[src/rtl/dma_in_stream_rx_pkg.sv]
// dma_in_pkg: shared widths, FIFO entry layout and keep decode for the DMA input stream path
package dma_in_pkg;
  localparam int BYTES_PER_WORD = 4;
  localparam int IN_WIDTH = 32;
  localparam int NB_W = 3;
  typedef struct packed {
    logic [IN_WIDTH-1:0] data;
    logic [NB_W-1:0]     nbytes;
    logic                last;
  } entry_t;
  localparam int ENTRY_W = $bits(entry_t);
  typedef struct packed {
    logic            legal;
    logic [NB_W-1:0] nbytes;
  } keep_dec_t;
  function automatic keep_dec_t keep_decode(input logic [BYTES_PER_WORD-1:0] keep);
    keep_dec_t r;
    r.legal = 1'b1;
    r.nbytes = 3'd4;
    case (keep)
      4'b0001: r.nbytes = 3'd1;
      4'b0011: r.nbytes = 3'd2;
      4'b0111: r.nbytes = 3'd3;
      4'b1111: r.nbytes = 3'd4;
      default: r.legal = 1'b0;
    endcase
    return r;
  endfunction
endpackage

[src/rtl/dma_in_stream_rx_if.sv]
// dma_in_stream_rx_if: word-in / byte-out stream handshake bundle
interface dma_in_stream_rx_if;
  import dma_in_pkg::*;
  logic [IN_WIDTH-1:0]       s_tdata_i;
  logic [BYTES_PER_WORD-1:0] s_tkeep_i;
  logic                      s_tlast_i;
  logic                      s_tvalid_i;
  logic                      s_tready_o;
  logic [7:0]                m_data_o;
  logic                      m_last_o;
  logic                      m_valid_o;
  logic                      m_ready_i;
  modport slave (
    input  s_tdata_i, s_tkeep_i, s_tlast_i, s_tvalid_i, m_ready_i,
    output s_tready_o, m_data_o, m_last_o, m_valid_o
  );
  modport master (
    output s_tdata_i, s_tkeep_i, s_tlast_i, s_tvalid_i, m_ready_i,
    input  s_tready_o, m_data_o, m_last_o, m_valid_o
  );
endinterface

[src/rtl/dma_in_stream_rx_fifo.sv]
// dma_in_word_fifo: generic synchronous first-word-fall-through FIFO with count, registered ready and prog_full
module dma_in_word_fifo #(
  parameter int DEPTH = 16,
  parameter int W = 36,
  parameter int PROG_FULL_ASSERT = 12,
  localparam int AW = $clog2(DEPTH)
) (
  input  logic         clk_i,
  input  logic         a_rstn_i,
  input  logic         clr_i,
  input  logic         wr_i,
  input  logic [W-1:0] wr_data_i,
  input  logic         rd_i,
  output logic [W-1:0] rd_data_o,
  output logic [AW:0]  count_o,
  output logic         empty_o,
  output logic         ready_o,
  output logic         prog_full_o
);
  logic [W-1:0]  mem_q [DEPTH];
  logic [AW-1:0] wr_ptr_q, wr_ptr_d, rd_ptr_q, rd_ptr_d;
  logic [AW:0]   count_q, count_d;
  logic          ready_q, ready_d, pf_q, pf_d, do_wr, do_rd;
  // next pointers/count; clear wins over any push or pop in the same cycle
  always_comb begin
    do_wr = wr_i && count_q != (AW+1)'(DEPTH) && !clr_i;
    do_rd = rd_i && count_q != '0 && !clr_i;
    wr_ptr_d = clr_i ? '0 : wr_ptr_q + AW'(do_wr);
    rd_ptr_d = clr_i ? '0 : rd_ptr_q + AW'(do_rd);
    count_d = clr_i ? '0 : count_q + (AW+1)'(do_wr) - (AW+1)'(do_rd);
    ready_d = !clr_i && count_d != (AW+1)'(DEPTH);
    pf_d = count_d >= (AW+1)'(PROG_FULL_ASSERT);
  end
  // control state register
  always_ff @(posedge clk_i or negedge a_rstn_i) begin
    if (!a_rstn_i) begin
      wr_ptr_q <= '0;
      rd_ptr_q <= '0;
      count_q <= '0;
      ready_q <= 1'b0;
      pf_q <= 1'b0;
    end else begin
      wr_ptr_q <= wr_ptr_d;
      rd_ptr_q <= rd_ptr_d;
      count_q <= count_d;
      ready_q <= ready_d;
      pf_q <= pf_d;
    end
  end
  // storage array, no reset needed since count gates every read
  always_ff @(posedge clk_i) begin
    if (do_wr) mem_q[wr_ptr_q] <= wr_data_i;
  end
  assign rd_data_o = mem_q[rd_ptr_q];
  assign count_o = count_q;
  assign empty_o = count_q == '0;
  assign ready_o = ready_q;
  assign prog_full_o = pf_q;
endmodule

[src/rtl/dma_in_stream_rx.sv]
// dma_in_stream_rx: buffers 32-bit DMA words and unpacks them little-endian into a framed byte stream
module dma_in_stream_rx
  import dma_in_pkg::*;
#(
  parameter int DEPTH = 16,
  parameter int PROG_FULL_ASSERT = 12,
  parameter int FRAME_CNT_W = 16
) (
  input  logic                     clk_i,
  input  logic                     a_rstn_i,
  input  logic                     flush_i,
  dma_in_stream_rx_if.slave        bus,
  output logic [$clog2(DEPTH):0]   word_count_o,
  output logic                     prog_full_o,
  output logic                     frame_done_o,
  output logic [FRAME_CNT_W-1:0]   frame_len_o,
  output logic                     err_keep_o
);
  keep_dec_t              kd;
  entry_t                 wr_e, rd_e;
  logic                   push, empty, fifo_ready, acc, last_byte, last_out, pop;
  logic [1:0]             idx_q, idx_d;
  logic [FRAME_CNT_W-1:0] cnt_q, cnt_d, len_q, len_d, cnt_inc;
  logic                   done_q, done_d, err_q, err_d;
  dma_in_word_fifo #(.DEPTH(DEPTH), .W(ENTRY_W), .PROG_FULL_ASSERT(PROG_FULL_ASSERT)) u_fifo (
    .clk_i(clk_i), .a_rstn_i(a_rstn_i), .clr_i(flush_i),
    .wr_i(push), .wr_data_i(wr_e), .rd_i(pop), .rd_data_o(rd_e),
    .count_o(word_count_o), .empty_o(empty), .ready_o(fifo_ready), .prog_full_o(prog_full_o)
  );
  // keep decode, byte selection and next state of unpacker, frame counter and error flag
  always_comb begin
    kd = keep_decode(bus.s_tkeep_i);
    wr_e = {bus.s_tdata_i, kd.nbytes, bus.s_tlast_i};
    push = bus.s_tvalid_i && fifo_ready && !flush_i;
    last_byte = {1'b0, idx_q} == rd_e.nbytes - 3'd1;
    last_out = !empty && rd_e.last && last_byte;
    acc = !empty && bus.m_ready_i;
    pop = acc && last_byte;
    cnt_inc = &cnt_q ? cnt_q : cnt_q + FRAME_CNT_W'(1);
    idx_d = flush_i ? 2'd0 : !acc ? idx_q : last_byte ? 2'd0 : idx_q + 2'd1;
    cnt_d = flush_i ? '0 : !acc ? cnt_q : last_out ? '0 : cnt_inc;
    len_d = !flush_i && acc && last_out ? cnt_inc : len_q;
    done_d = !flush_i && acc && last_out;
    err_d = !flush_i && (err_q || (push && !kd.legal));
  end
  // unpacker, frame and error state register
  always_ff @(posedge clk_i or negedge a_rstn_i) begin
    if (!a_rstn_i) begin
      idx_q <= 2'd0;
      cnt_q <= '0;
      len_q <= '0;
      done_q <= 1'b0;
      err_q <= 1'b0;
    end else begin
      idx_q <= idx_d;
      cnt_q <= cnt_d;
      len_q <= len_d;
      done_q <= done_d;
      err_q <= err_d;
    end
  end
  assign bus.s_tready_o = fifo_ready;
  assign bus.m_valid_o = !empty;
  assign bus.m_data_o = empty ? 8'h00 : rd_e.data[{idx_q, 3'b000} +: 8];
  assign bus.m_last_o = last_out;
  assign frame_done_o = done_q;
  assign frame_len_o = len_q;
  assign err_keep_o = err_q;
endmodule

[src/flat_wrapper.sv]
// flat-port wrapper written by rule: the top's interface ports become plain ports
module dma_in_stream_rx_flat import dma_in_pkg::*;
#(
  parameter int DEPTH = 16,
  parameter int PROG_FULL_ASSERT = 12,
  parameter int FRAME_CNT_W = 16
)
  (clk_i, a_rstn_i, flush_i, word_count_o, prog_full_o, frame_done_o, frame_len_o, err_keep_o, bus_s_tdata_i, bus_s_tkeep_i, bus_s_tlast_i, bus_s_tvalid_i, bus_m_ready_i, bus_s_tready_o, bus_m_data_o, bus_m_last_o, bus_m_valid_o);
  dma_in_stream_rx_if bus_i ();
  input  logic clk_i;
  input  logic a_rstn_i;
  input  logic flush_i;
  output logic [$clog2(DEPTH):0] word_count_o;
  output logic prog_full_o;
  output logic frame_done_o;
  output logic [FRAME_CNT_W-1:0] frame_len_o;
  output logic err_keep_o;
  input wire logic [$bits(bus_i.s_tdata_i)-1:0] bus_s_tdata_i;
  input wire logic [$bits(bus_i.s_tkeep_i)-1:0] bus_s_tkeep_i;
  input wire logic [$bits(bus_i.s_tlast_i)-1:0] bus_s_tlast_i;
  input wire logic [$bits(bus_i.s_tvalid_i)-1:0] bus_s_tvalid_i;
  input wire logic [$bits(bus_i.m_ready_i)-1:0] bus_m_ready_i;
  output wire logic [$bits(bus_i.s_tready_o)-1:0] bus_s_tready_o;
  output wire logic [$bits(bus_i.m_data_o)-1:0] bus_m_data_o;
  output wire logic [$bits(bus_i.m_last_o)-1:0] bus_m_last_o;
  output wire logic [$bits(bus_i.m_valid_o)-1:0] bus_m_valid_o;
  assign bus_i.s_tdata_i = bus_s_tdata_i;
  assign bus_i.s_tkeep_i = bus_s_tkeep_i;
  assign bus_i.s_tlast_i = bus_s_tlast_i;
  assign bus_i.s_tvalid_i = bus_s_tvalid_i;
  assign bus_i.m_ready_i = bus_m_ready_i;
  assign bus_s_tready_o = bus_i.s_tready_o;
  assign bus_m_data_o = bus_i.m_data_o;
  assign bus_m_last_o = bus_i.m_last_o;
  assign bus_m_valid_o = bus_i.m_valid_o;
  dma_in_stream_rx #(.DEPTH(DEPTH), .PROG_FULL_ASSERT(PROG_FULL_ASSERT), .FRAME_CNT_W(FRAME_CNT_W)) u_core (.clk_i(clk_i), .a_rstn_i(a_rstn_i), .flush_i(flush_i), .bus(bus_i), .word_count_o(word_count_o), .prog_full_o(prog_full_o), .frame_done_o(frame_done_o), .frame_len_o(frame_len_o), .err_keep_o(err_keep_o));
endmodule
[config.mk]
export PLATFORM = asap7
export DESIGN_NAME = dma_in_stream_rx_flat
export DESIGN_NICKNAME = d
export VERILOG_FILES = /design/src/rtl/dma_in_stream_rx_pkg.sv /design/src/rtl/dma_in_stream_rx_if.sv /design/src/rtl/dma_in_stream_rx_fifo.sv /design/src/rtl/dma_in_stream_rx.sv /design/src/flat_wrapper.sv
export SDC_FILE = /design/constraint.sdc
export NUM_CORES = 1
export LEC_CHECK = 0
export BUFFER_PORTS_ARGS = -buffer_cell BUFx2_ASAP7_75t_R
export CAP_MARGIN = 20
export CORE_MARGIN = 1
export CORE_UTILIZATION = 67
export CORNER = BC
export DETAILED_ROUTE_END_ITERATION = 12
export PLACE_DENSITY = 0.87
export SYNTH_ARGS = -nofsm -noshare
export SYNTH_HDL_FRONTEND = slang
export SYNTH_SLANG_ARGS = --single-unit
[constraint.sdc]
# times in ps, capacitances in fF
create_clock -name clk_i -period 1047 [get_ports clk_i]
set_input_delay 104.7 -clock clk_i [delete_from_list [all_inputs] [get_ports clk_i]]
set_output_delay 104.7 -clock clk_i [all_outputs]
set_load 10 [all_outputs]
### After elaboration in Yosys (flattened, before gate mapping)

Memory sizes are Yosys's and may differ from the RTL's.
Cells that the tools add are included.

| cells by class | value |
|---|---|
| reductions and logical operators | 24 |
| shifts and indexed selects | 1 |
| add/subtract/negate cells | 7 |
| eq/ne operators | 7 |
| order comparisons | 1 |
| multiplexer cells | 15 |

Operators by type and width:

| kind | count |
|---|---|
| $mux 16 | 4 |
| $shiftx 32x6->8 | 1 |
| $add 16x1->16 const B | 1 |
| $reduce_and 16->1 | 1 |
| $logic_and 1x1->1 | 15 |
| $ne 5x5->1 const B | 2 |
| $pmux 3 s3 | 1 |
| $add 4x1->4 | 2 |
| $mux 4 | 2 |
| $mux 8 | 1 |
| $mux 2 | 3 |
| $add 5x1->5 | 1 |
| $ge 5x4->1 const B | 1 |
| $logic_not 5->1 | 1 |
| $mux 5 | 1 |
| $reduce_bool 5->1 | 1 |
| $sub 5x1->5 | 1 |
| $eq 4x1->1 const B | 1 |
| $eq 4x2->1 const B | 1 |
| $eq 4x3->1 const B | 1 |
| $eq 4x4->1 const B | 1 |
| $reduce_or 4->1 | 1 |
| $eq 2x3->1 | 1 |
| $logic_not 1->1 | 3 |
| other kinds (5) | 7 |

| storage, ports and cells | value |
|---|---|
| input port bits | 42 |
| register bits after elaboration | 51 |
| memories | 1 |
| word-level logic and storage cells | 66 |
| RAM bits | 576 |

Memories:

| memory | words | bits a word | rd ports | clocked after Yosys merged registers in | wr ports | line | RTL |
|---|---|---|---|---|---|---|---|
| u_core.u_fifo.mem_q | 16 | 36 | 1 | 0 | 1 | dma_in_stream_rx_fifo.sv:20 | `logic [W-1:0] mem_q [DEPTH];` |

### Depth between registers and ports, before layout

| logic depth | value |
|---|---|
| word-level depth | 10 |
| gate-level depth with buffers | 18 |

### Modules after synthesis

From an unflattened synthesis, not the netlist that was laid out.

| second synthesis, totals | value |
|---|---|
| cell total of the unflattened synthesis | 3,565 |
| area, all modules | 449.793 µm² |

Modules (own cells, without submodules):

| module | area each (µm²) | instances | cells each |
|---|---|---|---|
| dma_in_word_fifo | 412.643 | 1 | 3,280 |
| dma_in_stream_rx | 37.150 | 1 | 285 |

### Worst setup path before layout

No wires, ideal clock.

| timing path | value |
|---|---|
| path type | register -> register |
| from | register u_core.u_fifo.rd_ptr_q[0] |
| to | register u_core.u_fifo.ready_q (netlist: u_core.u_fifo.ready_o) |
| required time | 1,040.7 ps |
| clock period less this slack | 423.0 ps |
| buffers on the path | 1 |
| path slack | 624.0 ps |
| cell stages (with the launch flop) | 18 |
| arrival | 416.6 ps |
| cell sequence | DFFASRHQNx1 -> INVx2 -> BUFx3 -> OA211x2 -> OA33x2 -> AND2x2 -> OR5x1 -> AO31x2 -> XNOR2x1 -> NAND2x1 -> FAx1 -> NOR2x1 -> AO21x1 -> XNOR2x2 -> AND2x2 -> AND3x1 -> NOR2x1 -> OR5x1 |

| on the way | value |
|---|---|
| longest elaborated chain between the ends | 10 |

Ends and longest elaborated chain:

| what | line | RTL |
|---|---|---|
| start: declaration | dma_in_stream_rx_fifo.sv:21 | `logic [AW-1:0] wr_ptr_q, wr_ptr_d, rd_ptr_q, rd_ptr_d;` |
| start signal: assignment | dma_in_stream_rx_fifo.sv:44 | `rd_ptr_q <= rd_ptr_d;` |
| $mem_v2 16x36 | -- |  |
| $sub 3x1->3 | dma_in_stream_rx.sv:35 | `last_byte = {1'b0, idx_q} == rd_e.nbytes - 3'd1;` |
| $eq 2x3->1 | dma_in_stream_rx.sv:35 |  |
| $logic_and 1x1->1 | dma_in_stream_rx.sv:38 | `pop = acc && last_byte;` |
| $logic_and 1x1->1 (2 in a row) | dma_in_stream_rx_fifo.sv:27 | `do_rd = rd_i && count_q != '0 && !clr_i;` |
| $sub 5x1->5 | dma_in_stream_rx_fifo.sv:30 | `count_d = clr_i ? '0 : count_q + (AW+1)'(do_wr) - (AW+1)'(do_rd);` |
| $mux 5 | dma_in_stream_rx_fifo.sv:30 |  |
| via u_core.u_fifo.count_d[4] | dma_in_stream_rx_fifo.sv:22 | `logic [AW:0] count_q, count_d;` |
| $ne 5x5->1 | dma_in_stream_rx_fifo.sv:31 | `ready_d = !clr_i && count_d != (AW+1)'(DEPTH);` |
| $logic_and 1x1->1 | dma_in_stream_rx_fifo.sv:31 |  |
| via u_core.u_fifo.ready_d | dma_in_stream_rx_fifo.sv:23 | `logic ready_q, ready_d, pf_q, pf_d, do_wr, do_rd;` |
| end signal: assignment | dma_in_stream_rx_fifo.sv:46 | `ready_q <= ready_d;` |
| end: declaration | dma_in_stream_rx_fifo.sv:23 |  |

The timed path passes the listed nets, and every way through them passes these cells.
A chain may end at the register's enable or synchronous reset.

### Worst setup path in the final report

| timing path | value |
|---|---|
| from | register u_core.u_fifo.rd_ptr_q[0] |
| to | output bus_m_data_o[1] |

| on the way | value |
|---|---|
| longest elaborated chain between the ends | 3 |

Ends and longest elaborated chain:

| what | line | RTL |
|---|---|---|
| $mem_v2 16x36 | -- |  |
| $shiftx 32x6->8 | dma_in_stream_rx.sv:64 | `assign bus.m_data_o = empty ? 8'h00 : rd_e.data[{idx_q, 3'b000} +: 8];` |
| $mux 8 | dma_in_stream_rx.sv:64 |  |
| end: declaration | flat_wrapper.sv:24 | `output wire logic [$bits(bus_i.m_data_o)-1:0] bus_m_data_o;` |

No other way between the ends.

==> impl_metrics.py <==
metrics = {
    "outcome": {
        "status": "finished, violations left",
        "violations": "slew limit",
    },
    "clock_tree": {
        "clockRootBuffer": "BUFx8",
        "htreeDepth": 1,
        "cts_buffer_depth": 3,
        "cts_tree": "built",
        "cts_setup_buffers": 0,
        "hold_buffers": 0,
        "clk_pin_slew_worst_paths_ps": 16,
        "clkSinkCount": 627,
        "numCtsBuffers": 31,
        "clock_latency_ps": 80,
        "cts_resized": 0,
    },
    "routing": {
        "drc": 0,
        "routed-via-count": 29700,
        "drt_iter0_drc": 966,
        "wl_m3_um": 4810,
        "post_drt_wl_per_cell_um": 2.56,
        "finalWirelength_um": 9300,
        "dr.pass1.iters": 4,
        "m4_length_um": 1180,
        "viasPerCell": 8.18,
        "ant_nets": 0,
        "wl_m2_um": 3070,
    },
    "timing": {
        "max_slew_margin": -0.225,
        "rsz0062_at_grt": "false",
        "final_hold_viol_count": 0,
        "setup_viol": 0,
        "worst_slack_ps": 282,
        "tns_ps": 0,
        "period_needed_ps": 765,
        "fin_crit_sh": 0.730,
        "fmax_ghz": 1.31,
        "tightest_slew_ps": 392,
        "drv_slew": 60,
        "skew_ps": 9.53,
    },
    "critical_path": {
        "r2r_setup_slack_ps": 449,
        "cp.required_ps": 942,
        "crit_path_cell_trace": "BUFx6f, BUFx6f, BUFx3, OA211x2, OR3x1, AND3x1, OR3x1, AND3x1, OA21x2, BUFx2",
        "crit_type": "reg -> out",
        "cp.arrival_ps": 660,
        "cp_num_buf_inv": 4,
        "reg2reg_to": "u_core.u_fifo.ready_o",
        "cp_slowest_cell": "BUFx3",
        "cp-end-kind": "output port",
        "r2r_cells": 16,
        "cpLargestDelayFamily": "buffers and inverters",
        "reg2reg_from": "u_core.u_fifo.rd_ptr_q[3]",
        "worstPathMaxFanout": 144,
        "slowest_delay_ps": 97,
        "worstSetupStartpointType": "register",
    },
    "synthesis": {
        "ys_types": 34,
        "async_reset_ff_frac": 0.0813,
        "ys_top_cells_by_area": "DFFHQNx1, AO21x1, OA211x2, NOR2x1, NAND2x1",
        "ys_ff_latch": 627,
        "synth.avg_cell_area_um2": 0.124,
        "syn-cell-area_um2": 432,
        "netlist.area_leader.share": 0.389,
        "yosysWarnings": 1,
        "synthCells": 3479,
        "ys_seq_area_frac": 0.433,
        "post-synth-top-count-cell": "AO21x1",
        "synth_common_cells": "AO21x1, DFFHQNx1, NOR2x1",
        "ys_dominant_reg_cell": "DFFHQNx1",
        "yosysTopAreaCell": "DFFHQNx1",
    },
    "min_path": {
        "hold_start": "u_core.err_keep_o",
        "min_to": "u_core.err_keep_o",
        "whs_path_depth": 1,
        "holdCritPathClass": "reg -> reg",
    },
    "power_and_ir_drop": {
        "p_leak_nw": 305,
        "peakVddDrop_uv": 2140,
        "power_density_mw_per_mm2": 5320,
    },
    "grt": {
        "grt_pass1_vias": 26800,
        "grt-ovfl-total": 0,
        "grt_max_degree": 145,
        "grt_pass1_wl_um": 14100,
        "grt_use_total": 0.143,
    },
    "floorplan": {
        "die_area_um2": 750,
        "num_rows": 93,
        "die_w_um": 27.4,
        "die_height_um": 27.4,
        "initial_utilization": 0.679,
        "boundaryPins": 77,
        "core_area_um2": 636,
    },
    "job": {
        "drv_cap": 0,
    },
    "placement": {
        "placedCellCount": 3574,
        "pre_cts_ws_ps": 465,
        "gp_congestion": 0.565,
        "place_hpwl_um": 5390,
        "port_buffers": 76,
    },
    "final_layout": {
        "nNetsFinal": 3420,
        "num_antenna_cells": 0,
        "fin_util": 0.695,
        "drive_above_1_share": 0.251,
        "area_growth_pct": 2.27,
        "nFillCells": 3179,
        "instances_no_fill": 3634,
    },
}
==> layout by cell type, fill, tap and decap left out, types with 6 or more instances in the layout <==
cell	synthesis	final
DFFHQNx1	576	576
AND3x1	55	52
OA211x2	289	289
INVx3	0	6
OR4x1	6	6
OA33x2	6	6
NAND2x1	316	316
OAI21x1	23	23
OAI22x1	10	10
BUFx6f	2	9
TIEHIx1	1	51
BUFx16f	0	30
AND2x2	293	293
AO21x1	630	630
INVx1	330	329
OR3x1	159	159
BUFx2	282	83
NOR2x1	331	327
OA21x2	50	50
OR2x2	20	20
BUFx12	0	6
XNOR2x2	13	13
BUFx3	7	17
AOI21x1	6	6
DFFASRHQNx1	51	51
==> metrics by stage <==
stage / power, mW / hold WS (ps) / cell area, um^2
after floorplan: 1.65 / 38.3 / 434
after global placement: 1.73 / 39.4 / 427
after detailed placement: 1.74 / 40.1 / 429
after CTS: 2.34 / 40.2 / 441
after global routing: 2.39 / 41.7 / 442
final: 2.35 / 40.7 / 442
==> registers in the layout, indices dropped and copies added (netlist names) <==
| signal | count |
|---|---|
| u_core.frame_len_o | 16 |
| u_core.u_fifo.wr_ptr_q | 4 |
| u_core.u_fifo.prog_full_o | 1 |
| u_core.frame_done_o | 1 |
| u_core.u_fifo.count_o | 5 |
| u_core.err_keep_o | 1 |
| u_core.cnt_q | 16 |
| u_core.idx_q | 2 |
| u_core.u_fifo.ready_o | 1 |
| u_core.u_fifo.mem_q | 576 |
| u_core.u_fifo.rd_ptr_q | 4 |
==> cell type report <==
cell class / count / area [um^2] / share of cell area
Multi-Input combinational cell: 2228 / 209 / 0.472
Clock buffer: 48 / 11.9 / 0.0269
Timing Repair Buffer: 107 / 9.65 / 0.0218
Clock inverter: 9 / 0.744 / 0.00168
Inverter: 331 / 14.5 / 0.0328
Sequential cell: 627 / 187 / 0.424
Tie cell: 51 / 2.23 / 0.00505
Tap cell: 233 / 6.79 / 0.0154
==> cells by family after synthesis <==
| group | synth area share |
|---|---|
| adder cells (fa/ha/maj) | 0.000472 |
| other | 0.000101 |
| flip-flops | 0.433 |
| AO/OA/AOI/OAI | 0.233 |
| XOR/XNOR | 0.00634 |
| AND/OR/NAND/NOR | 0.243 |
| buffers and inverters | 0.0838 |
==> how the worst max path moves through the flow <==
stage	slack, ps	end	cells past startpoint	start
2_1_floorplan	624	u_core.u_fifo.ready_o	17	u_core.u_fifo.rd_ptr_q[0]
6_report	282	bus_m_data_o[1]	10	u_core.u_fifo.rd_ptr_q[0]
4_1_cts	380	bus_m_data_o[7]	11	u_core.u_fifo.rd_ptr_q[0]
5_1_grt	343	bus_m_data_o[7]	11	u_core.u_fifo.rd_ptr_q[0]
3_3_place_gp	471	bus_m_data_o[7]	11	u_core.u_fifo.rd_ptr_q[0]
3_5_place_dp	465	bus_m_data_o[7]	11	u_core.u_fifo.rd_ptr_q[0]
==> routing by layer <==
layer | track usage | vias up | part of all wire
M1 | - | 11200 | -
M2 | 0.330 | 16300 | 0.33
M3 | 0.315 | 2119 | 0.52
M4 | 0.0224 | 191 | 0.13
M5 | 0.0252 | 4 | 0.025
M6 | 0 | 0 | 0.00022
M7 | 0 | - | 0
==> power by group <==
group / switching, mW / internal [mW]
Combinational: 0.308 / 0.289
Clock: 0.315 / 0.322
Sequential: 0.0701 / 1.05
Total: 0.694 / 1.66
Note: power is estimated with default switching activity, not from simulation.
